**src/rtl/obi_apb_split_param_ss.sv**
```systemverilog
// OBI subordinate fanned out to NUM_TARGETS APB4 completers on a contiguous,
// equal-size address map, with per-target enables, decode errors and a wait timeout.
module obi_apb_split_param_ss #(
  parameter int                NUM_TARGETS = 4,
  parameter int                OBI_AW      = 32,
  parameter int                OBI_DW      = 32,
  parameter int                APB_AW      = 32,
  parameter int                APB_DW      = 32,
  parameter logic [OBI_AW-1:0] ADDR_BASE   = 32'h0103_0000,
  parameter int                SS_SIZE     = 32'h100,
  parameter int                TO_W        = 8
) (
  input  logic                          clk_i,
  input  logic                          reset_n_i,
  input  logic                          obi_req_i,
  output logic                          obi_gnt_o,
  input  logic [OBI_AW-1:0]             obi_addr_i,
  input  logic                          obi_we_i,
  input  logic [OBI_DW/8-1:0]           obi_be_i,
  input  logic [OBI_DW-1:0]             obi_wdata_i,
  output logic                          obi_rvalid_o,
  input  logic                          obi_rready_i,
  output logic [OBI_DW-1:0]             obi_rdata_o,
  output logic                          obi_err_o,
  input  logic [NUM_TARGETS-1:0]        ss_ctrl_icn_i,
  input  logic [TO_W-1:0]               timeout_cfg_i,
  output logic [APB_AW-1:0]             apb_paddr_o,
  output logic [APB_DW-1:0]             apb_pwdata_o,
  output logic                          apb_pwrite_o,
  output logic [APB_DW/8-1:0]           apb_pstrb_o,
  output logic                          apb_penable_o,
  output logic [NUM_TARGETS-1:0]        apb_psel_o,
  input  logic [NUM_TARGETS*APB_DW-1:0] apb_prdata_i,
  input  logic [NUM_TARGETS-1:0]        apb_pready_i,
  input  logic [NUM_TARGETS-1:0]        apb_pslverr_i,
  output logic [1:0]                    state_o
);

  localparam int SLOT_W = (SS_SIZE > 1) ? $clog2(SS_SIZE) : 1;
  localparam int IDX_W  = (NUM_TARGETS > 1) ? $clog2(NUM_TARGETS) : 1;
  localparam logic [OBI_AW:0] MAP_LO = {1'b0, ADDR_BASE};
  localparam logic [OBI_AW:0] MAP_HI = MAP_LO + (OBI_AW+1)'(NUM_TARGETS * SS_SIZE);

  typedef enum logic [1:0] {IDLE = 2'd0, SETUP = 2'd1, ACCESS = 2'd2, RESP = 2'd3} state_e;

  state_e state_q, state_d;

  logic [SLOT_W-1:0]   slot_q,  slot_d;
  logic [IDX_W-1:0]    idx_q,   idx_d;
  logic                we_q,    we_d;
  logic [OBI_DW/8-1:0] be_q,    be_d;
  logic [OBI_DW-1:0]   wdata_q, wdata_d;
  logic [OBI_DW-1:0]   rdata_q, rdata_d;
  logic                err_q,   err_d;
  logic [TO_W-1:0]     cnt_q,   cnt_d;

  logic [OBI_AW-1:0] dec_offset;
  logic [IDX_W-1:0]  dec_idx;
  logic              dec_hit;
  logic              dec_en;
  logic              dec_valid;
  logic              grant;
  logic              apb_active;
  logic              timeout_hit;
  logic [APB_DW-1:0] sel_prdata;
  logic              sel_pready;
  logic              sel_pslverr;
  logic              unused_offset;

  // Address decode, evaluated against the live request so it is sampled at grant.
  assign dec_offset    = obi_addr_i - ADDR_BASE;
  assign dec_idx       = dec_offset[SLOT_W +: IDX_W];
  assign dec_hit       = ({1'b0, obi_addr_i} >= MAP_LO) && ({1'b0, obi_addr_i} < MAP_HI);
  assign unused_offset = ^dec_offset;

  always_comb begin
    dec_en = 1'b0;
    for (int i = 0; i < NUM_TARGETS; i++) begin
      if (dec_idx == IDX_W'(i)) dec_en = ss_ctrl_icn_i[i];
    end
  end

  assign dec_valid = dec_hit & dec_en;

  always_comb begin
    sel_prdata  = '0;
    sel_pready  = 1'b0;
    sel_pslverr = 1'b0;
    for (int i = 0; i < NUM_TARGETS; i++) begin
      if (idx_q == IDX_W'(i)) begin
        sel_prdata  = apb_prdata_i[i*APB_DW +: APB_DW];
        sel_pready  = apb_pready_i[i];
        sel_pslverr = apb_pslverr_i[i];
      end
    end
  end

  // Handshakes: an OBI request is accepted on the edge where req & gnt are both
  // high; the response retires on the edge where rvalid & rready are both high.
  assign grant       = obi_gnt_o;
  assign timeout_hit = (timeout_cfg_i != '0) && (cnt_q == timeout_cfg_i - TO_W'(1));

  always_ff @(posedge clk_i) begin
    if (!reset_n_i) state_q <= IDLE;
    else            state_q <= state_d;
  end

  always_comb begin
    state_d = state_q;
    case (state_q)
      IDLE:    if (grant) state_d = dec_valid ? SETUP : RESP;
      SETUP:   state_d = ACCESS;
      ACCESS:  if (sel_pready || timeout_hit) state_d = RESP;
      RESP:    if (obi_rready_i) state_d = IDLE;
      default: state_d = IDLE;
    endcase
  end

  always_comb begin
    obi_gnt_o     = reset_n_i & obi_req_i & (state_q == IDLE);
    apb_active    = (state_q == SETUP) || (state_q == ACCESS);
    apb_penable_o = (state_q == ACCESS);
    obi_rvalid_o  = (state_q == RESP);
    obi_rdata_o   = obi_rvalid_o ? rdata_q : '0;
    obi_err_o     = obi_rvalid_o & err_q;
    apb_paddr_o   = apb_active ? APB_AW'(slot_q) : '0;
    apb_pwdata_o  = apb_active ? wdata_q : '0;
    apb_pwrite_o  = apb_active & we_q;
    apb_pstrb_o   = (apb_active && we_q) ? be_q : '0;
    apb_psel_o    = '0;
    for (int i = 0; i < NUM_TARGETS; i++) begin
      apb_psel_o[i] = apb_active && (idx_q == IDX_W'(i));
    end
    state_o       = state_q;
  end

  always_comb begin
    slot_d  = slot_q;
    idx_d   = idx_q;
    we_d    = we_q;
    be_d    = be_q;
    wdata_d = wdata_q;
    rdata_d = rdata_q;
    err_d   = err_q;
    cnt_d   = cnt_q;
    case (state_q)
      IDLE: begin
        if (grant) begin
          slot_d  = obi_addr_i[SLOT_W-1:0];
          idx_d   = dec_idx;
          we_d    = obi_we_i;
          be_d    = obi_be_i;
          wdata_d = obi_wdata_i;
          rdata_d = '0;
          err_d   = ~dec_valid;
        end
      end
      ACCESS: begin
        cnt_d = cnt_q + TO_W'(1);
        // A completion in the same cycle as the timeout takes priority.
        if (sel_pready) begin
          rdata_d = we_q ? '0 : sel_prdata;
          err_d   = sel_pslverr;
        end else if (timeout_hit) begin
          rdata_d = '0;
          err_d   = 1'b1;
        end
      end
      RESP: begin
        if (obi_rready_i) cnt_d = '0;
      end
      default: ;
    endcase
  end

  always_ff @(posedge clk_i) begin
    if (!reset_n_i) begin
      slot_q  <= '0;
      idx_q   <= '0;
      we_q    <= 1'b0;
      be_q    <= '0;
      wdata_q <= '0;
      rdata_q <= '0;
      err_q   <= 1'b0;
      cnt_q   <= '0;
    end else begin
      slot_q  <= slot_d;
      idx_q   <= idx_d;
      we_q    <= we_d;
      be_q    <= be_d;
      wdata_q <= wdata_d;
      rdata_q <= rdata_d;
      err_q   <= err_d;
      cnt_q   <= cnt_d;
    end
  end

endmodule

```
**config.mk**
```make
export PLATFORM = ihp-sg13g2
export DESIGN_NAME = obi_apb_split_param_ss
export DESIGN_NICKNAME = d
export VERILOG_FILES = /design/src/rtl/obi_apb_split_param_ss.sv
export SDC_FILE = /design/constraint.sdc
export NUM_CORES = 1
export LEC_CHECK = 0
export ABC_CLOCK_PERIOD_IN_PS = 1500
export BUFFER_PORTS_ARGS = -buffer_cell sg13g2_buf_2
export CAP_MARGIN = 20
export CORE_MARGIN = 20
export CORE_UTILIZATION = 35
export CTS_CLUSTER_DIAMETER = 40
export DETAILED_ROUTE_END_ITERATION = 10
export PLACE_DENSITY = 0.66
export SLEW_MARGIN = 20
export SYNTH_ARGS = -nofsm -noshare
export SYNTH_HDL_FRONTEND = slang
export SYNTH_SLANG_ARGS = --single-unit
```
**constraint.sdc**
```tcl
create_clock -name clk_i -period 1.5 [get_ports clk_i]
set_input_delay 0.15 -clock clk_i [delete_from_list [all_inputs] [get_ports clk_i]]
set_output_delay 0.15 -clock clk_i [all_outputs]
set_load 0.005 [all_outputs]
```
Word-level counts from Yosys, hierarchy flattened. Index checks and enable logic that the tools add are counted.

Add/subtract/negate cells: 3. Magnitude comparators: 2. Equality and inequality tests: 14. Mux-type cells: 36. Bitwise logic cells: 6. Reductions and logical operators: 19.

Operators with widths (number): $mux 32 (10); $pmux 32 s2 (1); $ge 32x25->1 const B (1); $lt 32x25->1 const B (1); $mux 8 (2); $pmux 8 s2 (1); $mux 1 (15); $eq 2x2->1 const B (6); $sub 10x1->10 const B (1); $add 8x1->8 const B (1); $eq 8x8->1 (1); $mux 2 (4); $pmux 2 s4 (1); $reduce_bool 8->1 (1); $sub 8x1->8 const B (1); $logic_and 1x1->1 (7); $eq 2x1->1 const B (3); $logic_not 2->1 (3); $reduce_and 3->1 (2); $and 1x1->1 (5); $mux 4 (1); $ne 2x1->1 const B (2); $reduce_and 2->1 (2); $reduce_bool 2->1 (2); 5 further kinds (6).

Register bits after elaboration: 90. Output and inout bits: 111.

Longest topological paths before layout. Gate-level depths: netlist (run 1).

Word-level depth: 10. Gate-level depth with buffers: 10.

Worst setup path after synthesis (run 1). OpenSTA, ideal clock, no wires.

Path type: input-to-reg. From: input timeout_cfg_i[1]. To: register rdata_q[0]. Arrival: 1.339 ns. Data required time: 1.379 ns. Slack: 0.040 ns. Cell stages on the path: 10. Cell sequence: buf_16 > or4_1 > nor4_2 > mux2_1 > nand4_1 > a221oi_1 > nand2b_1 > buf_8 > buf_16 > o21ai_1.

Longest elaborated chain between the ends: 5. Elaborated cells on any way between the ends: 6. Classes of those cells: add/sub: 1; eq/ne: 2; reduce/logical: 3.

Ends and longest elaborated chain: start, declared (line 26) `input logic [TO_W-1:0] timeout_cfg_i,`; $sub 8x1->8 (line 101) `assign timeout_hit = (timeout_cfg_i != '0) && (cnt_q == timeout_cfg_i - TO_W'(1));`; $eq 8x8->1 (line 101); $logic_and 1x1->1 (*) (line 101); $ne 3x1->1 (no source line) (*); $reduce_and 3->1 (no source line) (*); end signal, assigned (line 192) `rdata_q <= rdata_d;`; end, declared (line 53) `logic [OBI_DW-1:0] rdata_q, rdata_d;`.

Mark *: on every way between the ends. The rest lies on a longest branch, timed or not. A chain may end at the register's enable or synchronous reset.

Final worst setup path (run 1).
From: register cnt_q[3]. To: register rdata_q[30].

Longest elaborated chain between the ends: 4.

Ends and longest elaborated chain: start, declared (line 55) `logic [TO_W-1:0] cnt_q, cnt_d;`; start signal, assigned (line 194) `cnt_q <= cnt_d;`; $eq 8x8->1 (line 101); $logic_and 1x1->1 (line 101); $ne 3x1->1 (no source line); $reduce_and 3->1 (no source line).

No other way between the ends.

==> reports/metrics.cfg, run 1 <==
[logic_synthesis]
ys_seq_area_share_pct = 42.8
synth_area_leaders = dfrbpq_1, mux4_1, o21ai_1, and2_1, inv_1
synth_area_mm2 = 0.0103
syn_area_per_cell_um2 = 15.9
synth_top_area_share_pct = 42.8
synth_cells = 646
synth_seq_cells = 90
yosysMostFrequentCell = inv_1
yosysWarnings = 1
synth_cell_types = 34
synth_common_cells = inv_1, dfrbpq_1, o21ai_1
synth-main-ff-cell = dfrbpq_1
yosysTopAreaCell = dfrbpq_1

[power]
vdd_drop_max_mv = 12.5
p_total_mw = 6.83
power_density_mw_per_mm2 = 460
power_leakage_nw = 947

[sta]
fmax_ghz = 0.681
fin_setup_tns_ns = 0
rsz0062_at_grt = yes
hold_slack_ns = 0.0260
finalHoldViolations = 0
drv_fanout = 1
period_minus_slack_ns = 1.47
fin_crit_sh_pct = 97.9
tightest_slew_ns = 0.406
setup_ws_ns = 0.0320
slew_headroom_pct = 83.8
final.setup_skew_ns = 0.00272
finalSetupViolations = 0
drv_slew = 0

[setup_path]
cp_cell_sequence = xnor2_1 -> mux2_1 -> o21ai_1 -> nand4_1 -> a221oi_1 -> nand2b_2 -> buf_8 -> buf_16 -> o21ai_1
setup.worst_path.class = reg2reg
worstPathRequired_ns = 1.67
startpoint_type = flip-flop
crit_top_cell = o21ai_1
cp.arrival_ns = 1.64
worst_path_largest_cell_delay_ns = 0.21
critPathCaptureType = flip-flop
slowest_stage = a221oi_1
worstPathMaxFanout = 8

[clocking]
cts_buffer_depth = 2
cts_tree = done
clock_latency_ns = 0.29
holdBufCountCts = 0
cts-root-buf = buf_8
cts_num_sinks = 90
htreeDepth = 4
path_clk_slew_ns = 0.03
cts_buffers = 17

[layout]
num-nets-final = 1317
area_growth_pct = 44.2
drive_above_1_share_pct = 32.5
fillers = 1649
fin_util_pct = 52.2
antenna_cells = 0

[routing]
wl_um = 29600
detail-route-antenna-nets = 0
drc = 0
drt_iter0_drc = 256
drt_pass1_iterations = 4
vias = 5489
routed_via_density = 4.99
routedWlPerCell_um = 26.9

[floorplanning]
fp-row-count = 44
dieArea_mm2 = 0.0447
core_mm2 = 0.0284
io_pins = 332
taps = 0
die_x_um = 211
die_h_um = 211
start_util_pct = 36.2

[placement]
port_buffers = 307
dp_slack_ns = -0.268
place_congestion = 0.629
hpwlAfterDp_um = 25300

[hold_path]
hold_class = in2reg

[grt]
antenna_found_initial = 0
grt_first_pass_wirelength_um = 42000
grt_pass1_vias = 5818
grt_remaining_overflow = 0
grtUsageTotal_pct = 8.48
grt_max_degree = 17

[run_status]
status = finished, violations left
violations = max-fanout violations

[job]
maxCapViolCount = 0

[metal layers]
metal | wire, um | part of all wire [%] | global-route usage [%]
Metal4 | 592 | 2.0 | 0.218
Metal3 | 14100 | 48 | 14.6
Metal5 | 0 | 0 | 0
Metal2 | 14900 | 50 | 19.6
[placed cells by master (no fill, tap or decap)]
cell type  netlist  routed
a21oi_1          8       8
nand4_1          8       8
buf_8            3      11
and3_1           2       2
nand2b_1         6       5
a21o_1           3       3
and2_2           0       1
o21ai_1         88      88
buf_4            0       3
or2_1            1       1
inv_1           96     102
nor4_1           6       6
xor2_1           1       1
or4_1            1       1
nor2b_1          5       5
nand2_2          1       1
and2_1          82      81
nor3_1           5       5
or3_1            1       1
mux2_1           4       4
nand3_1         50      50
buf_1           66      65
and3_2           1       1
dfrbpq_1        90      87
nand2_1         43      43
mux4_1          35      35
xnor2_1          4       4
tielo            1      24
dfrbpq_2         0       3
nor4_2           2       2
a221oi_1         3       3
a22oi_1          5       5
tiehi            1      90
nand3b_1         1       1
buf_16           5      19
buf_2            3     315
nor2_1          15      15
nand2b_2         0       1
[what timing repair did]
item	4_1_cts	5_1_grt
setup buffers	4	2
setup endpoints to repair	81	70
pin swaps	3	8
gates resized for setup	8	21
[worst max-delay path, delay by kind of cell (launching register included)]
kind                   cells  cell delay [ns]
buffers and inverters      2             0.16
AO/OA/AOI/OAI              3             0.37
multiplexers               1             0.19
XOR/XNOR                   1             0.13
AND/OR/NAND/NOR            2             0.30
flip-flops                 1             0.19
[through the flow]
stage / cells / cell area (um2)
after floorplan: 758 / 11100
after global placement: 1070 / 13800
after CTS: 1099 / 14700
after detailed placement: 1072 / 13800
final: 1100 / 14800
after global routing: 1100 / 14800
[area by class of cell]
class / instances / area [um2] / share of cell area [%]
Clock inverter: 6 / 32.7 / 0.220
Tie cell: 114 / 827 / 5.57
Timing Repair Buffer: 396 / 3740 / 25.2
Clock buffer: 17 / 749 / 5.05
Sequential cell: 90 / 4410 / 29.7
Multi-Input combinational cell: 381 / 4550 / 30.7
Inverter: 96 / 523 / 3.52
[worst paths after layout]
check,start,endpoint,slack (ns),depth (start not counted)
setup / recovery,cnt_q[3],rdata_q[30],0.03,9
hold / removal,obi_wdata_i[0],wdata_q[0],0.03,3
setup reg to reg,cnt_q[3],rdata_q[30],0.03,9
hold reg to reg,wdata_q[26],wdata_q[26],0.28,2
[registers in the layout, indices dropped and copies added (netlist names)]
signal / count
be_q: 4
cnt_q: 8
err_q: 1
idx_q: 2
rdata_q: 32
slot_q: 8
state_o: 2
wdata_q: 32
we_q: 1
[kinds of logic after synthesis]
family,after synthesis,synth area share (%)
compound gates,107,9.78
other cells,2,0.141
mux,39,13.7
xor+xnor,5,0.705
simple gates,230,20.0
flops,90,42.8
buf+inv,173,12.9
[power breakdown]
group	switching (mW)	internal (mW)	total (mW)
clock	0.753	1.61	2.36
combinational	0.430	0.535	0.965
sequential	0.0502	3.46	3.51
Power figures use the tool's default switching activity.
==> inputs of run 2 (changes only) <==
--- a/config.mk
+++ b/config.mk
@@ -5,14 +5,13 @@
 export SDC_FILE = /design/constraint.sdc
 export NUM_CORES = 1
 export LEC_CHECK = 0
-export ABC_CLOCK_PERIOD_IN_PS = 1500
+export ABC_CLOCK_PERIOD_IN_PS = 1400
 export BUFFER_PORTS_ARGS = -buffer_cell sg13g2_buf_2
 export CAP_MARGIN = 20
-export CORE_MARGIN = 20
 export CORE_UTILIZATION = 35
 export CTS_CLUSTER_DIAMETER = 40
 export DETAILED_ROUTE_END_ITERATION = 10
-export PLACE_DENSITY = 0.66
+export PLACE_DENSITY = 0.63
 export SLEW_MARGIN = 20
 export SYNTH_ARGS = -nofsm -noshare
 export SYNTH_HDL_FRONTEND = slang
==> constraint.sdc (replaced) <==
create_clock -name clk_i -period 1.4 [get_ports clk_i]
set_input_delay 0.14 -clock clk_i [delete_from_list [all_inputs] [get_ports clk_i]]
set_output_delay 0.14 -clock clk_i [all_outputs]
set_load 0.005 [all_outputs]
==> run 2 against run 1 <==
The run ends with max-fanout violations, negative setup slack unresolved. Routed wire length decreased by 2.5%. Clock power up 7%. Count of clock-buffer cells in the layout unchanged. Sequential share of layout area is 0.58 points lower. Global-route usage up 0.24 points. Final cell count rose by 1.7%. Register-to-register slack lost 0.04 ns. Design area increased by 2.0%. First-iteration DRC count shrank 7.0%. Die area shrank 4.7%. Total power grew 7.7%. Largest cell class unchanged. Highest routed layer unchanged.
==> reports/metrics.cfg, run 2 (synthesis results as in run 1) <==
[layout]
area_growth_pct = 47.0
final_common_cell = buf_2
top_regs = rdata_q x32, wdata_q x32
num-nets-final = 1336  ; +1.4%
drive_above_1_share_pct = 32.9  ; +0.43 points
antenna_cells = 0  ; unchanged
fin_util_pct = 53.3  ; +1.0 points
final_cell_mix = buf_2, inv_1, tiehi, o21ai_1, dfrbpq_1

[sta]
finalSetupViolations = 4  ; +4
final.setup_skew_ns = 0.00380  ; +0.00107 ns
fmax_ghz = 0.711  ; +4.4%
period_minus_slack_ns = 1.41  ; -0.0612 ns
drv_fanout = 1  ; unchanged
setup_ws_ns = -0.00672  ; -0.0388 ns
hold_slack_ns = 0.0189  ; -0.00719 ns
drv_slew = 0  ; unchanged
finalHoldViolations = 0  ; unchanged
rsz0062_at_grt = yes
fin_setup_tns_ns = -0.0128  ; -0.0128 ns
tightest_slew_ns = 0.388  ; -0.0180 ns
slew_headroom_pct = 84.5  ; +0.72 points
fin_crit_sh_pct = 100  ; +2.6 points

[power]
p_total_mw = 7.36  ; +7.7%
pwr-share-comb_pct = 14.6  ; +0.5 points
power.switching_mw = 1.32  ; +7.3%
p_clk_share_pct = 34.3  ; -0.2 points
p_sw_share_pct = 18.0  ; -0.062 points
vdd_drop_max_mv = 15.1  ; +20%
seq_power_share_pct = 51.1  ; -0.2 points
p_int_mw = 6.04  ; +7.8%
power_leakage_nw = 919  ; -2.9%
power_density_mw_per_mm2 = 486  ; +5.6%

[setup_path]
worstPathMaxFanout = 8  ; unchanged
critPathCaptureType = flip-flop
cp.arrival_ns = 1.58  ; -0.06 ns
worstPathRequired_ns = 1.57  ; -0.10 ns
setup.worst_path.class = reg2reg
startpoint_type = flip-flop

[routing]
wl_um = 28900  ; -2.5%
drc = 0  ; unchanged
wl_metal3_um = 13700  ; -2.9%
drt_iter0_drc = 238  ; -7.0%
vias = 5525  ; +0.66%
detail-route-antenna-nets = 0  ; unchanged
metal2_length_um = 14700  ; -1.0%
drt_pass1_iterations = 4  ; unchanged
routedWlPerCell_um = 25.8  ; -4.2%
routed_via_density = 4.94  ; -1.1%
dr_wl_metal4_um = 414  ; -30%

[grt]
antenna_found_initial = 0  ; unchanged
grt_pass1_vias = 5840  ; +0.38%
grt_first_pass_wirelength_um = 41500  ; -1.1%
grt_remaining_overflow = 0  ; unchanged
grt_max_degree = 17  ; unchanged
grtUsageTotal_pct = 8.72  ; +0.24 points

[floorplanning]
fp-row-count = 44  ; unchanged
die_x_um = 206  ; -2.4%
die_h_um = 206  ; -2.4%
core_mm2 = 0.0284  ; unchanged
io_pins = 332  ; unchanged
taps = 0  ; unchanged
dieArea_mm2 = 0.0426  ; -4.7%
start_util_pct = 36.2  ; unchanged

[clocking]
cts_tree = done
htreeDepth = 4  ; unchanged
cts_buffer_depth = 2  ; unchanged
cts_num_sinks = 90  ; unchanged
cts-root-buf = buf_8
clock_latency_ns = 0.30  ; about the same
path_clk_slew_ns = 0.03  ; about the same
cts_buffers = 17  ; unchanged

[hold_path]
hold_class = in2reg

[placement]
place_congestion = 0.548  ; -13%
hpwlAfterDp_um = 24500  ; -3.2%
port_buffers = 307  ; unchanged
dp_slack_ns = -0.151  ; +0.117 ns

[job]
maxCapViolCount = 0  ; unchanged

[run_status]
violations = max-fanout violations, negative setup slack
status = finished, violations left

==> run 2: cell count changes in the layout (fill, tap and decap cells not counted), sizes merged <==
cell	change
buf	+11
dlygate4sd3	+8
==> run 2: routing by layer <==
layer	track usage (%)	share of wire [%]
Metal2	20.4	51
Metal3	14.9	48
Metal4	0.125	1.4
Metal5	0	0
==> run 2: repair_timing <==
item                                    in CTS  in global routing
endpoints found under the setup margin     105                 87
gates resized for setup                     17                 17
setup buffers                                6                  3
pin swaps                                    4                  5
hold buffers                                 7                  1
hold endpoints to repair                     7                  1
==> run 2: power groups by stage <==
stage	Combinational, mW	Sequential [mW]	Clock [mW]
floorplan	0.577	3.77	0
global placement	0.970	3.79	0
detailed placement	0.978	3.79	0
CTS	1.04	3.76	2.58
global route	1.18	3.77	2.69
finish	1.08	3.76	2.52
==> run 2: critical path, stage by stage (launching register included) <==
cell and delay (ns):
dfrbpq_2 0.19, xnor2_1 0.10, mux2_1 0.18, o21ai_1 0.09
nand4_1 0.14, a221oi_1 0.19, nand2b_2 0.14, buf_8 0.10
buf_16 0.08, o21ai_1 0.06
==> run 2: metrics by stage <==
step / cells / instance area (um2)
2_1_floorplan: 758 / 11100
3_3_place_gp: 1080 / 13900
3_5_place_dp: 1080 / 13900
4_1_cts: 1116 / 15000
5_1_grt: 1119 / 15100
6_report: 1119 / 15100
==> run 2: area by class of cell <==
type,instances,area (um2)
inverter,96,523
fill,1698,13300
multi-input combinational,381,4570
tie,114,827
timing repair buffer,415,4020
clock inverter,6,32.7
clock buffer,17,749
sequential,90,4410
==> run 2: worst paths after layout <==
check                  startpoint          end  slack, ns  cells past startpoint
hold reg to reg        wdata_q[9]   wdata_q[9]       0.28                      2
hold / removal    obi_wdata_i[12]  wdata_q[12]       0.02                      3
setup reg to reg         cnt_q[3]  rdata_q[17]     -0.007                      9
setup / recovery         cnt_q[3]  rdata_q[17]     -0.007                      9
==> inputs of run 3 (changes only) <==
--- a/config.mk
+++ b/config.mk
@@ -8,10 +8,12 @@
 export ABC_CLOCK_PERIOD_IN_PS = 1400
 export BUFFER_PORTS_ARGS = -buffer_cell sg13g2_buf_2
 export CAP_MARGIN = 20
+export CELL_PAD_IN_SITES_DETAIL_PLACEMENT = 0
+export CELL_PAD_IN_SITES_GLOBAL_PLACEMENT = 1
 export CORE_UTILIZATION = 35
 export CTS_CLUSTER_DIAMETER = 40
 export DETAILED_ROUTE_END_ITERATION = 10
-export PLACE_DENSITY = 0.63
+export PLACE_DENSITY = 0.81
 export SLEW_MARGIN = 20
 export SYNTH_ARGS = -nofsm -noshare
 export SYNTH_HDL_FRONTEND = slang
==> run 3 against run 2 <==
The flow still finishes with violations (max-fanout violations, negative setup slack). Critical path depth is the same. Final cell count grew 0.80%. Utilization decreased by 0.15 points. Sequential power about the same.
==> reports/metrics.cfg, run 3 (synthesis results as in run 1) <==
[run_status]
status = finished, violations left
violations = max-fanout violations, negative setup slack

[setup_path]
cp_cell_sequence = xnor2_1 -> mux2_1 -> o21ai_1 -> nand4_1 -> a221oi_1 -> nand2b_1 -> buf_8 -> buf_8 -> o21ai_1
startpoint_type = flip-flop
worst_path_largest_cell_delay_ns = 0.22  ; +0.03 ns
slowest_stage = a221oi_1
setup.worst_path.class = reg2reg
critPathCaptureType = flip-flop
cp.arrival_ns = 1.61  ; +0.03 ns
worstPathMaxFanout = 8  ; unchanged
worstPathRequired_ns = 1.56  ; about the same

[placement]
place_area_mm2 = 0.0138  ; -0.61%
port_buffers = 307  ; unchanged
place_congestion = 0.619  ; +13%
dp_slack_ns = -0.150  ; +0.00103 ns
hpwlAfterDp_um = 24700  ; +0.98%
dp.cells = 1080  ; unchanged

[grt]
grt_first_pass_wirelength_um = 42000  ; +1.3%
grt_max_degree = 17  ; unchanged
grt_remaining_overflow = 0  ; unchanged
antenna_found_initial = 0  ; unchanged
grtUsageTotal_pct = 8.83  ; +0.11 points
grt_pass1_vias = 5844  ; +0.068%

[floorplanning]
taps = 0  ; unchanged
die_h_um = 206  ; unchanged
dieArea_mm2 = 0.0426  ; unchanged
start_util_pct = 36.2  ; unchanged
die_x_um = 206  ; unchanged
fp-row-count = 44  ; unchanged
io_pins = 332  ; unchanged
core_mm2 = 0.0284  ; unchanged

[job]
maxCapViolCount = 0  ; unchanged

[sta]
drv_fanout = 1  ; unchanged
final.setup_skew_ns = 0.00395  ; +0.000155 ns
hold_slack_ns = 0.0161  ; -0.00277 ns
fin_setup_tns_ns = -0.699  ; -0.686 ns
period_minus_slack_ns = 1.45  ; +0.0414 ns
rsz0062_at_grt = yes
tightest_slew_ns = 0.387  ; -0.00107 ns
drv_slew = 0  ; unchanged
fin_crit_sh_pct = 103  ; +3.0 points
setup_ws_ns = -0.0482  ; -0.0414 ns
finalSetupViolations = 31  ; +27
fmax_ghz = 0.691  ; -2.9%
finalHoldViolations = 0  ; unchanged
slew_headroom_pct = 84.6  ; about the same

[layout]
drive_above_1_share_pct = 31.7  ; -1.1 points
design_area_mm2 = 0.0151  ; -0.28%
antenna_cells = 0  ; unchanged
layout.cells.non_filler = 1128  ; +0.80%
num-nets-final = 1345  ; +0.67%
final_cell_mix = buf_2, inv_1, tiehi, o21ai_1, dfrbpq_1
area_growth_pct = 46.6
final_common_cell = buf_2
multi_input_area_mm2 = 0.00456  ; about the same
top_regs = rdata_q x32, wdata_q x32
fillers = 1662  ; -2.1%
fin_util_pct = 53.1  ; -0.15 points
seqCellArea_mm2 = 0.00441  ; unchanged

[clocking]
cts_buffer_depth = 2  ; unchanged
cts_num_sinks = 90  ; unchanged
path_clk_slew_ns = 0.03  ; about the same
cts-root-buf = buf_8
cts_tree = done
htreeDepth = 4  ; unchanged
clock_latency_ns = 0.30  ; about the same
cts_buffers = 17  ; unchanged

[routing]
wl_um = 29200  ; +1.1%
drt_pass1_iterations = 4  ; unchanged
routedWlPerCell_um = 25.9  ; +0.25%
routed_via_density = 4.94  ; about the same
vias = 5572  ; +0.85%
drt_iter0_drc = 284  ; +19%
drc = 0  ; unchanged
detail-route-antenna-nets = 0  ; unchanged

[power]
vdd_drop_max_mv = 5.73  ; -62%
p_total_mw = 7.33  ; -0.37%
power_leakage_nw = 928  ; +1.0%
power_density_mw_per_mm2 = 486  ; about the same

[hold_path]
hold_class = in2reg

-- run 3: worst paths after layout --
check	start	end	slack (ns)	cells after the start
hold reg to reg	wdata_q[30]	wdata_q[30]	0.28	2
setup / recovery	cnt_q[3]	rdata_q[26]	-0.05	9
setup reg to reg	cnt_q[3]	rdata_q[26]	-0.05	9
hold / removal	obi_wdata_i[28]	wdata_q[28]	0.02	3
-- run 3: worst max-delay path: cells and delay by family (launching register included) --
| family | cells | cell delay [ns] |
|---|---|---|
| AOI/OAI and AO/OA | 3 | 0.41 |
| muxes | 1 | 0.18 |
| xor gates and xnor gates | 1 | 0.10 |
| DFF | 1 | 0.19 |
| buffers and inverters | 2 | 0.17 |
| and+or+nand+nor | 2 | 0.27 |
-- run 3: timing repair --
item	CTS	global route
pin swaps	6	9
endpoints found under the setup margin	100	84
cloned	0	0
hold buffers	4	12
setup buffers	4	6
endpoints found under the hold margin	4	12
gates resized for setup	13	15
-- run 3: where the power goes --
part,internal (mW),switching (mW)
logic,0.578,0.467
clock network,1.72,0.809
registers,3.70,0.0532
-- run 3: cell type report --
class	count	area share, %
timing repair buffer	424	26.4
clock inverter	6	0.216
tie	114	5.48
clock buffer	17	4.96
inverter	96	3.46
sequential	90	29.2
multi-input combinational	381	30.2
-- run 3: metal layers --
layer	vias to the layer above	wire (um)	GRT usage, %	part of all wire [%]
Metal3	70	13900	14.8	48
Metal1	3071	-	-	-
Metal2	2431	14800	21.1	51
Metal4	0	477	0	1.6
Metal5	-	0	0	0
